[src/rtl/object_memory_arbiter_pkg.sv]
// Shared defaults and state encoding for the object memory arbiter and its RAM.
package object_memory_arbiter_pkg;
   localparam int ADDR_W_DEF        = 7;
   localparam int DATA_W_DEF        = 11;
   localparam int BOARD_WORDS_DEF   = 104;
   localparam int GRANT_TIMEOUT_DEF = 16;

   typedef enum logic [1:0] {
      IDLE    = 2'd0,
      GRANT   = 2'd1,
      LOADING = 2'd2,
      PLAYING = 2'd3
   } arb_state_t;
endpackage

[src/rtl/object_memory_arbiter_object_memory.sv]
// Simple dual-port RAM: one synchronous write port, registered read-before-write port.
module object_memory
   import object_memory_arbiter_pkg::*;
#(
   parameter int ADDR_W = ADDR_W_DEF,
   parameter int DATA_W = DATA_W_DEF
) (
   input  logic              clk,
   input  logic              rst_n,
   input  logic              wr_en,
   input  logic [ADDR_W-1:0] wr_addr,
   input  logic [DATA_W-1:0] wr_data,
   input  logic [ADDR_W-1:0] rd_addr,
   output logic [DATA_W-1:0] rd_data
);
   logic [DATA_W-1:0] mem [2**ADDR_W];

   // Contents survive reset; only the read register is cleared.
   always_ff @(posedge clk) begin
      if (wr_en) mem[wr_addr] <= wr_data;
   end

   always_ff @(posedge clk or negedge rst_n) begin
      if (!rst_n) rd_data <= '0;
      else        rd_data <= mem[rd_addr];
   end
endmodule

[src/rtl/object_memory_arbiter.sv]
// Hands the object memory write port to the new-game coordinator or the engine by state.
// All outputs registered; state outputs follow the sampling edge, reads have 1-cycle latency.
module object_memory_arbiter
   import object_memory_arbiter_pkg::*;
#(
   parameter int ADDR_W        = ADDR_W_DEF,
   parameter int DATA_W        = DATA_W_DEF,
   parameter int BOARD_WORDS   = BOARD_WORDS_DEF,
   parameter int GRANT_TIMEOUT = GRANT_TIMEOUT_DEF
) (
   input  logic              clk,
   input  logic              rst_n,
   input  logic              new_game_request,
   output logic              new_game_in_progress,
   input  logic              resetting,
   input  logic              new_game_ready,
   input  logic [ADDR_W-1:0] ngc_addr,
   input  logic [DATA_W-1:0] ngc_data,
   input  logic              ngc_wren,
   input  logic [ADDR_W-1:0] eng_addr,
   input  logic [DATA_W-1:0] eng_data,
   input  logic              eng_wren,
   input  logic [ADDR_W-1:0] rd_addr,
   output logic [DATA_W-1:0] rd_data,
   output logic              game_active,
   output logic              load_error
);
   localparam int TO_W = $clog2(GRANT_TIMEOUT);
   localparam logic [TO_W-1:0]   TO_LAST = TO_W'(GRANT_TIMEOUT - 1);
   localparam logic [ADDR_W:0]   BW_EXT  = (ADDR_W + 1)'(BOARD_WORDS);

   arb_state_t        state_q, state_d;
   logic [TO_W-1:0]   tcnt_q, tcnt_d;
   logic [ADDR_W-1:0] lcnt_q, lcnt_d;
   logic              err_d;
   logic              wr_en;
   logic [ADDR_W-1:0] wr_addr;
   logic [DATA_W-1:0] wr_data;

   always_comb begin
      state_d = state_q;
      tcnt_d  = tcnt_q;
      lcnt_d  = lcnt_q;
      err_d   = 1'b0;
      wr_en   = 1'b0;
      wr_addr = ngc_addr;
      wr_data = ngc_data;
      case (state_q)
         IDLE: begin
            if (new_game_request) begin
               state_d = GRANT;
               tcnt_d  = '0;
            end
         end
         GRANT: begin
            if (resetting) begin
               state_d = LOADING;
               lcnt_d  = '0;
            end else if (tcnt_q == TO_LAST) begin
               state_d = IDLE;
               err_d   = 1'b1;
            end else begin
               tcnt_d = tcnt_q + TO_W'(1);
            end
         end
         LOADING: begin
            wr_en = ngc_wren;
            // Only in-board writes count, and the count saturates at a full board.
            if (ngc_wren && ({1'b0, ngc_addr} < BW_EXT) && ({1'b0, lcnt_q} < BW_EXT))
               lcnt_d = lcnt_q + ADDR_W'(1);
            if (new_game_ready) begin
               state_d = PLAYING;
               err_d   = ({1'b0, lcnt_q} < BW_EXT);
            end else if (!resetting) begin
               state_d = IDLE;
               err_d   = 1'b1;
            end
         end
         PLAYING: begin
            wr_en   = eng_wren;
            wr_addr = eng_addr;
            wr_data = eng_data;
            if (new_game_request) begin
               state_d = GRANT;
               tcnt_d  = '0;
            end
         end
         default: state_d = IDLE;
      endcase
   end

   always_ff @(posedge clk or negedge rst_n) begin
      if (!rst_n) begin
         state_q              <= IDLE;
         tcnt_q               <= '0;
         lcnt_q               <= '0;
         new_game_in_progress <= 1'b0;
         game_active          <= 1'b0;
         load_error           <= 1'b0;
      end else begin
         state_q              <= state_d;
         tcnt_q               <= tcnt_d;
         lcnt_q               <= lcnt_d;
         new_game_in_progress <= (state_d == GRANT) || (state_d == LOADING);
         game_active          <= (state_d == PLAYING);
         load_error           <= err_d;
      end
   end

   object_memory #(
      .ADDR_W (ADDR_W),
      .DATA_W (DATA_W)
   ) u_mem (
      .clk     (clk),
      .rst_n   (rst_n),
      .wr_en   (wr_en),
      .wr_addr (wr_addr),
      .wr_data (wr_data),
      .rd_addr (rd_addr),
      .rd_data (rd_data)
   );
endmodule

[config.mk]
export PLATFORM = asap7
export DESIGN_NAME = object_memory_arbiter
export DESIGN_NICKNAME = d
export VERILOG_FILES = /design/src/rtl/object_memory_arbiter_pkg.sv /design/src/rtl/object_memory_arbiter_object_memory.sv /design/src/rtl/object_memory_arbiter.sv
export SDC_FILE = /design/constraint.sdc
export NUM_CORES = 1
export LEC_CHECK = 0
export ABC_CLOCK_PERIOD_IN_PS = 282
export BUFFER_PORTS_ARGS = -buffer_cell BUFx2_ASAP7_75t_R
export CORE_MARGIN = 1.2
export CORE_UTILIZATION = 45
export CORNER = BC
export DETAILED_ROUTE_END_ITERATION = 6
export PLACE_DENSITY = 0.62
export SLEW_MARGIN = 40
export SYNTH_ARGS = -nofsm -noshare
export SYNTH_HDL_FRONTEND = slang
export SYNTH_SLANG_ARGS = --single-unit
[constraint.sdc]
# times in ps, capacitances in fF
create_clock -name clk -period 282 [get_ports clk]
set_input_delay 28.2 -clock clk [delete_from_list [all_inputs] [get_ports clk]]
set_output_delay 28.2 -clock clk [all_outputs]
set_load 0.5 [all_outputs]
== After elaboration in Yosys (flattened, before gate mapping) ==
Memory sizes are Yosys's and may differ from the RTL's. A register that Yosys moved wholly into a read port is not among the register bits.
Index checks and enable logic that the tools add are counted.

* Bits in registers: 16
* Memory bits (writable): 1408
* Input bits: 50
* Output and inout port bits: 14
* Logic and storage cells: 56
* Memories kept: 1

{| class="wikitable"
|+ Memories
! name !! depth !! bits a word !! read ports !! clocked after memory_dff !! wr ports !! line !! source
|-
| u_mem.mem || 128 || 11 || 1 || 1 || 1 || object_memory_arbiter_object_memory.sv:16 || <nowiki>logic [DATA_W-1:0] mem [2**ADDR_W];</nowiki>
|}

* $add $sub $neg: 2
* Magnitude comparators: 2
* Equal/unequal tests: 12
* Mux-type cells: 23
* Reductions and logical operators: 10

{| class="wikitable"
|+ Operator list
! kind !! count
|-
| $mux 7 || 3
|-
| $lt 7x7->1 const B || 2
|-
| $pmux 7 s2 || 1
|-
| $mux 4 || 3
|-
| $mux 11 || 1
|-
| $mux 2 || 5
|-
| $eq 2x2->1 const B || 4
|-
| $ne 2x2->1 const B || 4
|-
| $pmux 4 s2 || 1
|-
| $add 7x1->7 const B || 1
|-
| $mux 1 || 6
|-
| $pmux 2 s3 || 1
|-
| $add 4x1->4 const B || 1
|-
| $eq 2x1->1 const B || 2
|-
| $eq 4x4->1 const B || 1
|-
| $pmux 1 s2 || 2
|-
| $reduce_and 4->1 || 1
|-
| $reduce_bool 2->1 || 2
|-
| $reduce_and 3->1 || 1
|-
| $logic_and 1x1->1 || 2
|-
| $logic_not 2->1 || 1
|-
| $ne 2x1->1 const B || 1
|-
| $reduce_or 2->1 || 1
|-
| $logic_not 1->1 || 1
|-
| $logic_or 1x1->1 || 1
|}

== Longest topological paths before layout ==
* Depth in word-level cells: 6
* Depth in mapped cells: 11
* Gate-level depth less buffers: 7

== Modules after synthesis ==
Synthesis repeated with hierarchy kept, for this count alone.

* Cells, all modules: 7681
* Area total of the unflattened synthesis: 970.722 um2

{| class="wikitable"
|+ By module, submodules not included
! module !! instances !! cells an instance !! area an instance (um2) !! sequential area each (um2)
|-
| object_memory || 1 || 7539 || 953.226 || 414.743
|-
| object_memory_arbiter || 1 || 142 || 17.496 || 6.065
|}

== Worst setup path after synthesis ==
No wires, ideal clock.

* Kind: register to register
* Start point: register state_q[0]
* End point: memory u_mem.mem[42][9] (netlist name)
* Setup time: 15.1 ps
* Data arrival time: 231.9 ps
* Data required time: 266.9 ps
* Slack: 35.0 ps
* Cell stages (with the launch flop): 12
* Path buffers: 5
* Period minus slack after synthesis: 247.0 ps
* Cells stage by stage: DFFASRHQNx1 BUFx4f OR2x6 BUFx6f OR3x1 NAND2x1 AND2x2 BUFx6f BUFx6f BUFx4f AO21x1 OA21x2

* Cells in the longest elaborated chain, start to end: 4
* Elaborated cells between the ends (all ways): 7
* Those cells by class: 2 x eq/ne; 5 x mux

{| class="wikitable"
|+ RTL lines
! element !! line !! source
|-
| start, declared || object_memory_arbiter.sv:32 || <nowiki>arb_state_t state_q, state_d;</nowiki>
|-
| start signal, assigned || object_memory_arbiter.sv:101 || <nowiki>state_q <= state_d;</nowiki>
|-
| $eq 2x2->1 || object_memory_arbiter.sv:48 || <nowiki>case (state_q)</nowiki>
|-
| $pmux 1 s2 || object_memory_arbiter.sv:48 ||
|-
| $mux 1 || object_memory_arbiter_object_memory.sv:20 || <nowiki>if (wr_en) mem[wr_addr] <= wr_data;</nowiki>
|-
| $mux 1 (not written as such) || object_memory_arbiter_object_memory.sv:20 ||
|-
| end, declared || object_memory_arbiter_object_memory.sv:16 ||
|}

Parallel ways exist; a longest one is shown, timed or not.

==> reports/qor.tcl <==
set qor(max-clock-path-buffers) 3
set qor(r2r_slack_ps) 2
set qor(critical_path.most_common_cell) {BUFx2_ASAP7_75t_R}
set qor(tritoncts.num_buffers) 76
set qor(flop_and_latch_count_out_of_synthesis) 1435
set qor(cp_data_arrival_time_ps) 342
set qor(synthTopCellsByCount) {NAND2x1_ASAP7_75t_R (1,471), OA21x2_ASAP7_75t_R (1,468), DFFHQNx1_ASAP7_75t_R (1,408)}
set qor(core-area_sq_um) 2210
set qor(rsz0062_at_grt) {true}
set qor(vdd_ir_drop_max_mv) 10.1
set qor(synth.most_common_cell) {NAND2x1_ASAP7_75t_R}
set qor(total_routing_usage_gr_pct) 12.1
set qor(worst_clock_skew_ps) 9.84
set qor(cts.sinks) 1435
set qor(cpLargestDelayFamily) {compound AO/OA/AOI/OAI gates}
set qor(drc) 0
set qor(grt_ovf) 0
set qor(area_growth_syn_to_layout_pct) 6.83
set qor(avgSynthCellArea_sq_um) 0.129
set qor(timing.final.setup_violations) 0
set qor(yosysUniqueCellTypes) 40
set qor(place_area_sq_um) 1020
set qor(initial_utilization_pct) 45.3
set qor(critical_path.slowest_cell) {OA211x2_ASAP7_75t_R}
set qor(synth-simple-area-share_pct) 19.0
set qor(synth-compound-area-share_pct) 30.5
set qor(die-area_sq_um) 2460
set qor(post_route_cells_drive_above_1_share_pct) 40.6
set qor(drt-total-wl_mm) 25.6
set qor(cell_breakdown_of_the_critical_path) {BUFx8, BUFx6f, OA211x2, AOI211x1, OR5x1, AO33x2, AND3x1, BUFx2, OR3x1, BUFx2}
set qor(synthArstFlopShare_pct) 1.88
set qor(finalCritPeriodShare_pct) 99.3
set qor(worstReg2RegEnd) {u_mem.mem[45][6]$_DFFE_PP_}
set qor(yosys-top-cells-area) {DFFHQNx1_ASAP7_75t_R (41%), OA21x2_ASAP7_75t_R (15%), NAND2x1_ASAP7_75t_R (13%)}
set qor(dpl_worst_slack_ps) -22.1
set qor(seq_area_sq_um) 421
set qor(cap_viol_max_count) 0
set qor(end_kind) {flop}
set qor(netlist_instances) 7773
set qor(drt-wirelength-per-cell_um) 3.09
set qor(dr.first_iter.drc_count) 1603
set qor(worst-path-buf-inv) 4
set qor(route.vias.total) 70500
set qor(vias_per_cell) 8.51
set qor(min_path_type) {in2async}
set qor(slowest_delay_ps) 65
set qor(yosysTopAreaCell) {DFFHQNx1_ASAP7_75t_R}
set qor(outcome) {complete, no violations}
set qor(xor_and_xnor_fraction_of_the_mapped_netlist_area_pct) 0.0160
set qor(cellPowerDensity_nw_per_um2) 29700
set qor(critical_path_data_required_time_ps) 344
set qor(grt_first_pass_wirelength_mm) 37.0
set qor(max_slew.worst_pin.slew_ps) 183
set qor(mapped_area_sq_um) 1000
set qor(worstRegToRegCells) 11
set qor(timing_hold_violations_final) 0
set qor(first_pass_iters) 4
set qor(critical_path.reg2reg.startpoint) {state_q[0]$_DFF_PN0_}
set qor(multi_input_area_sq_um) 496
set qor(timing.setup.critical_path_class) {in2reg}
set qor(max_clock_freq_ghz) 3.57
set qor(die_w_um) 49.6
set qor(final_max_slew_viol_count) 0
set qor(cts.root.buffer_cell) {BUFx16f_ASAP7_75t_R}
set qor(dominant_combinational_cell_family_by_area_after_synthesis) {compound AO/OA/AOI/OAI gates}
set qor(yosys_synthesis_warning_count) 1
set qor(maxSlewHeadroom_pct) 42.9
set qor(final_design_area_no_fill_sq_um) 1070
set qor(finalNetCount) 7838
set qor(synth_sequential_area_ratio_pct) 42.0
set qor(buffer_ports.inserted) 63
set qor(io-pin-count) 64
set qor(latest_clock_arrival_within_the_worst_skew_pair_ps) 81
set qor(maximum_fanout_count_along_the_critical_path) 52
set qor(synth_adder_area_share_pct) 0
set qor(grt_max_degree) 60
set qor(worstSetupStartpointType) {input port}
set qor(die_height_um) 49.6
set qor(ys_dominant_reg_cell) {DFFHQNx1_ASAP7_75t_R}
set qor(detailedPlacementHpwl_mm) 17.5
set qor(layout_setup_ws_ps) 1.91
set qor(htree_num_levels) 3
set qor(final.min_clock_period_ps) 280
set qor(first_global_vias) 60100
set qor(num_rows) 174
set qor(totalNegativeSetupSlack_ps) 0
set qor(globalplace.congestion) 0.614
set qor(ant_nets) 0
set qor(cts_tree) {done}
set qor(fraction_of_the_core_area_covered_by_cells_at_the_end_of_the_flow_pct) 48.4
set qor(leakage_uw) 0.778
set qor(num-fill-cells) 10800
set qor(synth_top_cell_area_share_pct) 41.0
set qor(clk_transition_reported_paths_ps) 18
set qor(antenna-diode-count) 0
[how the worst max path moves through the flow]
stage                                      end  slack, ps  cells after the start                 start
global placement    u_mem.rd_data[6]$_DFF_PN0_        -27                      8            rd_addr[1]
finish              u_mem.rd_data[0]$_DFF_PN0_          2                     10            rd_addr[1]
CTS                 u_mem.mem[70][8]$_DFFE_PP_          7                      9  state_q[0]$_DFF_PN0_
detailed placement  u_mem.rd_data[7]$_DFF_PN0_        -22                      8            rd_addr[1]
global route        u_mem.mem[93][8]$_DFFE_PP_         -8                      9  state_q[0]$_DFF_PN0_
floorplan           u_mem.mem[42][9]$_DFFE_PP_         35                     11  state_q[0]$_DFF_PN0_
[worst min-delay path, cell delays in order]
cell and delay [ps]:
BUFx2_ASAP7_75t_R 10, BUFx2_ASAP7_75t_R 11, BUFx2_ASAP7_75t_R 11, BUFx2_ASAP7_75t_R 11
BUFx2_ASAP7_75t_R 11, BUFx2_ASAP7_75t_R 41
[sequential cells by signal, indices dropped and copies added, names as in the netlist]
| register | flops |
|---|---|
| u_mem.mem | 1408 |
| u_mem.rd_data | 11 |
| tcnt_q | 4 |
| load_error | 1 |
| lcnt_q | 7 |
| game_active | 1 |
| state_q | 2 |
| new_game_in_progress | 1 |
[metrics by stage]
step                      instances  total power, uW  hold slack, ps
after global placement         8093            24600            35.8
after CTS                      8270            31700           0.111
after floorplan                7799            23100            11.3
after detailed placement       8093            24700            36.2
after global routing           8284            32500            8.96
final                          8284            31800            13.3
[placed cells by master (no fill, tap or decap), types with 69 or more instances in the layout]
| master | synthesis | routed |
|---|---|---|
| BUFx3_ASAP7_75t_R | 148 | 331 |
| INVx1_ASAP7_75t_R | 545 | 542 |
| OR3x1_ASAP7_75t_R | 79 | 79 |
| DFFHQNx1_ASAP7_75t_R | 1408 | 1408 |
| OR4x1_ASAP7_75t_R | 127 | 127 |
| AND2x2_ASAP7_75t_R | 148 | 143 |
| NAND2x1_ASAP7_75t_R | 1471 | 1468 |
| OA21x2_ASAP7_75t_R | 1468 | 1468 |
| BUFx24_ASAP7_75t_R | 0 | 77 |
| AO21x1_ASAP7_75t_R | 709 | 698 |
| BUFx6f_ASAP7_75t_R | 29 | 229 |
| OA211x2_ASAP7_75t_R | 570 | 570 |
| AND3x1_ASAP7_75t_R | 69 | 69 |
| OR2x2_ASAP7_75t_R | 110 | 110 |
| AOI211x1_ASAP7_75t_R | 102 | 102 |
| BUFx2_ASAP7_75t_R | 556 | 110 |
[area by class of cell]
cell class	instances	share of cell area [%]
tie cells	27	0.110
well taps	436	1.19
clock buffers	120	3.88
repair buffers	668	6.67
clock inverters	18	0.158
multi-input cells	5033	46.4
inverters	547	2.25
flip-flops and latches	1435	39.3
[what timing repair did]
item                       CTS  global route
setup buffers                0            13
hold buffers                39             0
gates resized for setup      0            20
hold endpoints to repair   119             0
setup endpoints to repair    0           233
[per-layer routing]
| layer | GRT usage (%) | wire length, um | vias up |
|---|---|---|---|
| M7 | 0.0517 | 13 | - |
| M6 | 0 | 0 | 2 |
| M5 | 1.59 | 451 | 2 |
| M4 | 2.01 | 2250 | 291 |
| M3 | 25.3 | 12700 | 3761 |
| M2 | 29.8 | 10200 | 40300 |
| M1 | - | - | 26200 |
[power by group]
part           switching, uW  internal (uW)
Clock                   2860           4400
Combinational           4960           5790
Sequential              1370          12400
[cells by family (layout without fill, tap and decap cells)]
group / count (synthesis) / count (layout)
compound gates: 2915 / 2915
xor+xnor: 1 / 1
buf+inv: 1304 / 1353
flops: 1435 / 1435
other cells: 1 / 27
simple gates: 2117 / 2117
Note: power is estimated with default switching activity, not from simulation.
